## src/rtl/btn_debounce_pkg.sv

```systemverilog
//==============================================================================
// btn_debounce_pkg: state encoding and debounce-length constants.  Rev 1.0
//==============================================================================
`default_nettype none

package btn_debounce_pkg;

  localparam logic [1:0] ST_STABLE_LOW  = 2'b00;
  localparam logic [1:0] ST_WAIT_HIGH   = 2'b01;
  localparam logic [1:0] ST_STABLE_HIGH = 2'b10;
  localparam logic [1:0] ST_WAIT_LOW    = 2'b11;

  localparam int DEBOUNCE_CYCLES_SYNTH = 1000000;
  localparam int DEBOUNCE_CYCLES_SIM   = 4;

  typedef enum logic [1:0] {
    STABLE_LOW  = ST_STABLE_LOW,
    WAIT_HIGH   = ST_WAIT_HIGH,
    STABLE_HIGH = ST_STABLE_HIGH,
    WAIT_LOW    = ST_WAIT_LOW
  } deb_state_t;

endpackage

`default_nettype wire

```

## src/rtl/btn_debounce_ch.sv

```systemverilog
//==============================================================================
// btn_debounce_ch: one channel - 2-flop synchroniser, counter FSM, edge pulses.
// BTN_DEBOUNCE_FALL_EN adds the registered fall pulse.  Rev 1.0
//==============================================================================
`default_nettype none

module btn_debounce_ch
  import btn_debounce_pkg::*;
#(
  parameter int NB_COUNTER      = 20,
  parameter int DEBOUNCE_CYCLES = DEBOUNCE_CYCLES_SYNTH
) (
  input  logic clk_i,
  input  logic rst_i,
  input  logic btn_i,
  output logic btn_o,
`ifdef BTN_DEBOUNCE_FALL_EN
  output logic fall_o,
`endif
  output logic rise_o
);

  localparam logic [NB_COUNTER-1:0] C_LAST = NB_COUNTER'(DEBOUNCE_CYCLES - 1);

  logic                  sync1_q;
  logic                  sync2_q;
  logic [NB_COUNTER-1:0] cnt_q;
  deb_state_t            state_q;
  logic                  btn_q;
  logic                  rise_q;
`ifdef BTN_DEBOUNCE_FALL_EN
  logic                  fall_q;
`endif

  // Pulses default low every cycle so they last exactly one clock per commit.
  always_ff @(posedge clk_i or posedge rst_i) begin
    if (rst_i) begin
      sync1_q <= 1'b0;
      sync2_q <= 1'b0;
      cnt_q   <= '0;
      state_q <= STABLE_LOW;
      btn_q   <= 1'b0;
      rise_q  <= 1'b0;
`ifdef BTN_DEBOUNCE_FALL_EN
      fall_q  <= 1'b0;
`endif
    end else begin
      sync1_q <= btn_i;
      sync2_q <= sync1_q;
      rise_q  <= 1'b0;
`ifdef BTN_DEBOUNCE_FALL_EN
      fall_q  <= 1'b0;
`endif
      case (state_q)
        STABLE_LOW: begin
          if (sync2_q) begin
            state_q <= WAIT_HIGH;
            cnt_q   <= '0;
          end
        end
        WAIT_HIGH: begin
          if (!sync2_q) begin
            state_q <= STABLE_LOW;
            cnt_q   <= '0;
          end else if (cnt_q == C_LAST) begin
            state_q <= STABLE_HIGH;
            btn_q   <= 1'b1;
            rise_q  <= 1'b1;
            cnt_q   <= '0;
          end else begin
            cnt_q   <= cnt_q + 1'b1;
          end
        end
        STABLE_HIGH: begin
          if (!sync2_q) begin
            state_q <= WAIT_LOW;
            cnt_q   <= '0;
          end
        end
        WAIT_LOW: begin
          if (sync2_q) begin
            state_q <= STABLE_HIGH;
            cnt_q   <= '0;
          end else if (cnt_q == C_LAST) begin
            state_q <= STABLE_LOW;
            btn_q   <= 1'b0;
`ifdef BTN_DEBOUNCE_FALL_EN
            fall_q  <= 1'b1;
`endif
            cnt_q   <= '0;
          end else begin
            cnt_q   <= cnt_q + 1'b1;
          end
        end
        default: begin
          state_q <= STABLE_LOW;
          cnt_q   <= '0;
        end
      endcase
    end
  end

  assign btn_o  = btn_q;
  assign rise_o = rise_q;
`ifdef BTN_DEBOUNCE_FALL_EN
  assign fall_o = fall_q;
`endif

endmodule

`default_nettype wire

```

## src/rtl/btn_debounce.sv

```systemverilog
//==============================================================================
// btn_debounce: NB_SW independent debounce channels; BTN_DEBOUNCE_FALL_EN
// exposes o_btn_fall.  Rev 1.0
//==============================================================================
`default_nettype none

module btn_debounce
  import btn_debounce_pkg::*;
#(
  parameter int NB_SW           = 4,
  parameter int NB_COUNTER      = 20,
  parameter int DEBOUNCE_CYCLES = DEBOUNCE_CYCLES_SYNTH
) (
  input  logic             clock,
  input  logic             i_reset,
  input  logic [NB_SW-1:0] i_btn,
  output logic [NB_SW-1:0] o_btn,
`ifdef BTN_DEBOUNCE_FALL_EN
  output logic [NB_SW-1:0] o_btn_fall,
`endif
  output logic [NB_SW-1:0] o_btn_rise
);

  for (genvar g = 0; g < NB_SW; g++) begin : g_ch
    btn_debounce_ch #(
      .NB_COUNTER      (NB_COUNTER),
      .DEBOUNCE_CYCLES (DEBOUNCE_CYCLES)
    ) u_ch (
      .clk_i  (clock),
      .rst_i  (i_reset),
      .btn_i  (i_btn[g]),
      .btn_o  (o_btn[g]),
`ifdef BTN_DEBOUNCE_FALL_EN
      .fall_o (o_btn_fall[g]),
`endif
      .rise_o (o_btn_rise[g])
    );
  end

endmodule

`default_nettype wire
```

## config.mk

```make
export PLATFORM = asap7
export DESIGN_NAME = btn_debounce
export DESIGN_NICKNAME = d
export VERILOG_FILES = /design/src/rtl/btn_debounce_pkg.sv /design/src/rtl/btn_debounce_ch.sv /design/src/rtl/btn_debounce.sv
export SDC_FILE = /design/constraint.sdc
export NUM_CORES = 1
export LEC_CHECK = 0
export CORE_MARGIN = 2
export CORE_UTILIZATION = 57
export CORNER = TC
export DETAILED_ROUTE_END_ITERATION = 6
export DONT_BUFFER_PORTS = 1
export GPL_TIMING_DRIVEN = 0
export PLACE_DENSITY = 0.87
export REMOVE_ABC_BUFFERS = 1
export SLEW_MARGIN = 10
export SYNTH_ARGS = -nofsm -noshare
export SYNTH_HDL_FRONTEND = slang
export SYNTH_SLANG_ARGS = --single-unit
```

## constraint.sdc

```tcl
# times in ps, capacitances in fF
create_clock -name clock -period 290 [get_ports clock]
set_input_delay 14.5 -clock clock [delete_from_list [all_inputs] [get_ports clock]]
set_output_delay 14.5 -clock clock [all_outputs]
set_load 10 [all_outputs]
```

==> impl_metrics.ini, run 1 <==
[sta]
worst_pin_slew_ps = 114
finalCritPeriodShare_pct = 112
whs_ps = 6.98
fmaxAchievable_mhz = 3070
maxSlewHeadroom_pct = 64.5
worst_slack_ps = -35.7
skew_ps = 5.77
period_minus_slack_ps = 326
rsz0062_at_grt = true
setup_viol = 28
finalHoldViolCount = 0
fin_tns_setup_ps = -377
drv_slew = 0

[cts]
clockBufferDepth = 2
cts_tree = built
clock_sinks = 104
clock_latency_ps = 71
clock-root-buffer = BUFx4
clkTransAtPathRegs_ps = 34
htree_levels = 3
cts_buffers = 9

[die]
initial_core_util_pct = 58.9
dieArea_um2 = 254
rows = 43
die_y_um = 15.9
core_um2 = 138
pin_count = 14
die_w_um = 15.9

[yosys]
netlist_area_um2 = 81.2
synth_area_per_cell_um2 = 0.146
syn_inst = 558
ys_types = 34
async_flop_share_pct = 100
synth-seq-cells = 104
synth_top_area_cell = DFFASRHQNx1
synth_flop_cell = DFFASRHQNx1
yosysTopAreaCellShare_pct = 48.5
ys_seq_area_share_pct = 48.5
synthTopCellsByArea = DFFASRHQNx1 49%, AO21x1 5.7%, OAI21x1 5.2%
yosys_warnings = 1

[finish]
regArea_um2 = 39.4
final_cells = 851
fin_nets = 766
nFillCells = 538
num_antenna_cells = 0
fin_util_pct = 72.5
syn_to_final_growth_pct = 23.0
multi_input_area_um2 = 37.8
drive_gt1_share_pct = 30.7
mostFrequentLayoutCells = 104 x DFFASRHQNx1, 104 x TIEHIx1, 77 x BUFx3

[route]
route.detailed.drc = 0
wl_m2_um = 539
wl_per_cell_um = 1.97
dr_wl_m3_um = 942
drt_wl_total_um = 1680
route.m4.wl_um = 179
first_iter_violations = 169
drtPass1Iterations = 4
via_per_inst = 7.35
vias = 6256
ant_nets = 0

[global_route]
grt_start_max_net_pins = 43
grt_pass1_wl_um = 2520
grt-ovfl-total = 0
grt_usage_pct = 7.41
grt_pass1_vias = 5444

[critical_path]
endpoint_kind = flip-flop
path_delay_family = simple AND/OR/NAND/NOR gates
critPathMaxFanout = 5
crit_type = flip-flop to flip-flop
cp.arrival_ps = 394
cpPeakStageDelay_ps = 70
path_cells = OR5x2 -> OR4x2 -> OR5x1 -> BUFx3 -> OA21x2 -> AO21x2
path_buf_inv = 1
cpMaxStageDelayCell = DFFASRHQNx1
start_kind = flip-flop
required_ps = 359

[placement]
gp_congestion = 0.512
dp_cells = 722
portBuffers = 0
dp_hpwl_um = 920
pre_cts_slack_ps = -65.2

[run_status]
outcome = finished with violations
failed_checks = setup timing

[power_and_ir_drop]
ir_worst_vdd_v = 0.00371
leakage_uw = 0.0788
power_density_mw_per_mm2 = 5970

[run]
maxCapViolCount = 0

[hold_path]
hold_path_class = input port to flip-flop
-- cell families after synthesis --
| family | count (synthesis) | share of synthesized area [%] |
|---|---|---|
| other | 1 | 0.0538 |
| AND/OR/NAND/NOR | 208 | 24.0 |
| buffers and inverters | 93 | 6.14 |
| flip-flops | 104 | 48.5 |
| AO/OA/AOI/OAI | 133 | 17.5 |
| XOR/XNOR | 19 | 3.75 |
-- cell type report --
| type | instances | share of cell area, % |
|---|---|---|
| sequential | 104 | 39.4 |
| tap | 86 | 2.51 |
| timing repair buffer | 112 | 10.4 |
| clock buffer | 10 | 1.12 |
| tie | 104 | 4.55 |
| multi-input combinational | 363 | 37.9 |
| clock inverter | 6 | 1.12 |
| inverter | 66 | 2.99 |
-- routing by layer --
layer | vias up | track usage (%) | part of all wire [%]
M4 | 31 | 2.28 | 11
M7 | - | 0 | 0
M3 | 469 | 16.4 | 56
M2 | 3493 | 15.9 | 32
M5 | 0 | 1.27 | 1.1
M6 | 0 | 0 | 0
M1 | 2263 | - | -
-- worst reg2reg max path: cells and delay by family (launching register included) --
family / cells / stage delay (ps)
buffers and inverters: 1 / 26
AOI/OAI and AO/OA: 2 / 47
DFF: 1 / 70
and+or+nand+nor: 3 / 182
-- state kept, by name (all words and copies together) (netlist names) --
register	count
g_ch.u_ch.state_q	8
g_ch.u_ch.sync2_q	4
g_ch.u_ch.sync1_q	4
g_ch.u_ch.btn_o	4
g_ch.u_ch.rise_o	4
g_ch.u_ch.cnt_q	80
-- through the flow --
stage               total power [uW]  area (um^2)
floorplan                        320         83.6
global placement                 325         86.2
detailed placement               330         86.9
CTS                              587         96.4
global route                     612          100
finish                           596          100
-- Yosys cell counts, types with 4 or more instances --
master and instances:
NOR2x1 21, OA211x2 4, AND2x2 20, AO21x1 53
AND4x1 8, OA21x2 21, OR4x1 30, XOR2x2 9
INVx1 66, AO32x1 5, OR2x2 17, AND3x1 33
DFFASRHQNx1 104, OR3x1 35, OR5x1 18, AND5x1 5
XNOR2x2 10, BUFx2 22, OAI21x1 36, AOI21x1 5
BUFx3 4, NAND2x1 18
-- timing repair --
item,4_1_cts,5_1_grt
hold endpoints to repair,108,0
resized for setup,16,8
setup buffers,47,38
pin swaps,28,26
hold buffers,26,0
setup endpoints to repair,73,47
gates cloned,2,1
-- final timing paths --
| path | to | depth (start not counted) | slack [ps] | from |
|---|---|---|---|---|
| min | g_ch[1].u_ch.sync1_q$_DFF_PP0_ | 5 | 7 | i_btn[1] |
| max in group asynchronous | g_ch[2].u_ch.cnt_q[6]$_DFFE_PP0P_ | 7 | 216 | i_reset |
| max | g_ch[0].u_ch.cnt_q[17]$_DFFE_PP0P_ | 6 | -36 | g_ch[0].u_ch.cnt_q[3]$_DFFE_PP0P_ |
| min in group asynchronous | g_ch[0].u_ch.cnt_q[0]$_DFFE_PP0P_ | 6 | 16 | i_reset |
| max reg2reg | g_ch[0].u_ch.cnt_q[17]$_DFFE_PP0P_ | 6 | -36 | g_ch[0].u_ch.cnt_q[3]$_DFFE_PP0P_ |
| min reg2reg | g_ch[1].u_ch.sync2_q$_DFF_PP0_ | 1 | 48 | g_ch[1].u_ch.sync1_q$_DFF_PP0_ |
-- power breakdown --
part           internal [uW]  switching, uW  total [uW]
sequential               251           5.76         257
combinational           36.0           52.3        88.3
clock                   86.5            165         251
total                    374            223         596
No activity file was read; power rests on OpenSTA's default activity.
==> run 2: changes to the inputs <==
--- a/config.mk
+++ b/config.mk
@@ -8,6 +8,7 @@
 export CORE_MARGIN = 2
 export CORE_UTILIZATION = 57
 export CORNER = TC
+export CTS_BUF_LIST = BUFx8_ASAP7_75t_R BUFx16f_ASAP7_75t_R
 export DETAILED_ROUTE_END_ITERATION = 6
 export DONT_BUFFER_PORTS = 1
 export GPL_TIMING_DRIVEN = 0
==> run 2 against run 1 <==
The run still ends with setup timing unresolved. Die area unchanged. Count of clock-buffer cells in the layout decreased by 1. Fmax up 0.23%. Power grew 6.5%. Clock skew is 1.1 ps lower. Largest cell class unchanged. Highest routed layer unchanged.
==> impl_metrics.ini, run 2 (same netlist as run 1, synthesis figures left out) <==
[run_status]
outcome = finished with violations
failed_checks = setup timing

[finish]
drive_gt1_share_pct = 29.2
largest_reg_flops = 80
largestRegisters = g_ch.u_ch.cnt_q: 80 flops, g_ch.u_ch.state_q: 8 flops
fin_nets = 747
mostFrequentLayoutCells = 104 x DFFASRHQNx1, 104 x TIEHIx1, 62 x INVx1, 62 x BUFx3, 51 x AO21x1
stdcell_area_um2 = 99.1
largest_register = g_ch.u_ch.cnt_q
num_antenna_cells = 0
syn_to_final_growth_pct = 21.9

[hold_path]
min_path_cells = 4
min_from = i_btn[1]
hold_path_end = g_ch[1].u_ch.sync1_q$_DFF_PP0_
hold_path_class = input port to flip-flop

[cts]
clkTransAtPathRegs_ps = 21
clock-root-buffer = BUFx8
cts_buffers = 9
clock_sinks = 104
htree_levels = 3
clockBufferDepth = 2
cts_tree = built
clock_latency_ps = 58

[route]
wl_per_cell_um = 1.95
ant_nets = 0
via_per_inst = 7.30
drtPass1Iterations = 3
drt_wl_total_um = 1620
vias = 6076
first_iter_violations = 181
route.detailed.drc = 0

[sta]
drv_slew = 0
worst_pin_slew_ps = 113
setup_viol = 23
maxSlewHeadroom_pct = 64.6
whs_ps = 7.74
skew_ps = 4.63
period_minus_slack_ps = 325
fmaxAchievable_mhz = 3080
worst_slack_ps = -35.0
rsz0062_at_grt = true
finalHoldViolCount = 0
finalCritPeriodShare_pct = 112

[die]
pin_count = 14
dieArea_um2 = 254
initial_core_util_pct = 58.9
rows = 43
die_w_um = 15.9
core_um2 = 138
die_y_um = 15.9

[global_route]
m2_usage_pct = 15.5
grt_pass1_wl_um = 2470
grt-ovfl-total = 0
grt-busiest-layer = M3
m4_usage_pct = 2.38
grt_usage_pct = 7.28
m3_usage_pct = 16.0
grt_pass1_vias = 5374
grt_start_max_net_pins = 43

[placement]
dp_hpwl_um = 920
portBuffers = 0
placed_cell_area_um2 = 86.9
gp_congestion = 0.512

[critical_path]
ff2ff_path_depth = 6
crit_type = flip-flop to flip-flop
timing.rr.end = g_ch[0].u_ch.cnt_q[17]$_DFFE_PP0P_
start_kind = flip-flop
critPathMaxFanout = 6
endpoint_kind = flip-flop
r2r-start = g_ch[0].u_ch.cnt_q[2]$_DFFE_PP0P_
r2r_slack_ps = -35
required_ps = 343
cp.arrival_ps = 377

[power_and_ir_drop]
ir_worst_vdd_v = 0.00381
leakage_uw = 0.0767
power_density_mw_per_mm2 = 6410

[run]
maxCapViolCount = 0
## run 2: per-stage QoR
step           worst slack [ps]  utilization (%)  power (uW)  TNS [ps]  std cells
4_1_cts                   -37.7             69.5         628      -324        800
5_1_grt                   -33.5             71.8         652      -471        832
6_report                  -35.0             71.8         635      -366        832
2_1_floorplan             -48.6                -         320      -681        634
3_5_place_dp              -65.2             63.0         330     -1488        722
3_3_place_gp              -64.5             62.5         325     -7607        720
## run 2: metal layers
metal | vias up | routed length, um
M1 | 2227 | -
M2 | 3418 | 517
M3 | 406 | 916
M4 | 25 | 159
M5 | 0 | 31
M6 | 0 | 0
M7 | - | 0
## run 2: where the power goes
| group | internal [uW] | switching [uW] | leakage (uW) |
|---|---|---|---|
| registers | 253 | 5.88 | 0.0152 |
| clock network | 122 | 166 | 0.00311 |
| logic | 35.6 | 51.7 | 0.0584 |
## run 2: timing repair
item,CTS,global route
pin swaps,25,30
endpoints found under the hold margin,31,0
setup buffers,39,31
resized for setup,17,9
setup endpoints to repair,73,49
hold buffers,20,0
gates cloned,3,2
## run 2: worst max-delay path by stage
| stage | start | to | depth (start not counted) |
|---|---|---|---|
| 6_report | g_ch[0].u_ch.cnt_q[2]$_DFFE_PP0P_ | g_ch[0].u_ch.cnt_q[17]$_DFFE_PP0P_ | 6 |
| 5_1_grt | g_ch[0].u_ch.cnt_q[2]$_DFFE_PP0P_ | g_ch[0].u_ch.cnt_q[19]$_DFFE_PP0P_ | 6 |
| 4_1_cts | g_ch[0].u_ch.cnt_q[4]$_DFFE_PP0P_ | g_ch[0].u_ch.cnt_q[16]$_DFFE_PP0P_ | 5 |
| 3_5_place_dp | g_ch[2].u_ch.cnt_q[0]$_DFFE_PP0P_ | g_ch[2].u_ch.cnt_q[19]$_DFFE_PP0P_ | 5 |
| 3_3_place_gp | i_reset | g_ch[3].u_ch.cnt_q[14]$_DFFE_PP0P_ | 1 |
| 2_1_floorplan | g_ch[2].u_ch.cnt_q[0]$_DFFE_PP0P_ | g_ch[2].u_ch.cnt_q[19]$_DFFE_PP0P_ | 5 |
## run 2: area by class of cell
type | instances | area, um^2
Tap cell | 86 | 2.51
Fill cell | 534 | 38.9
Inverter | 66 | 2.96
Clock buffer | 9 | 1.57
Tie cell | 104 | 4.55
Timing Repair Buffer | 92 | 8.81
Clock inverter | 7 | 1.18
Multi-Input combinational cell | 364 | 38.1
Sequential cell | 104 | 39.4
## run 2: critical path, stage by stage, from the launching register on
cell         delay (ps)
DFFASRHQNx1          66
OR5x2                68
OR4x2                52
OR5x1                60
BUFx3                26
OA21x2               23
AO21x2               23
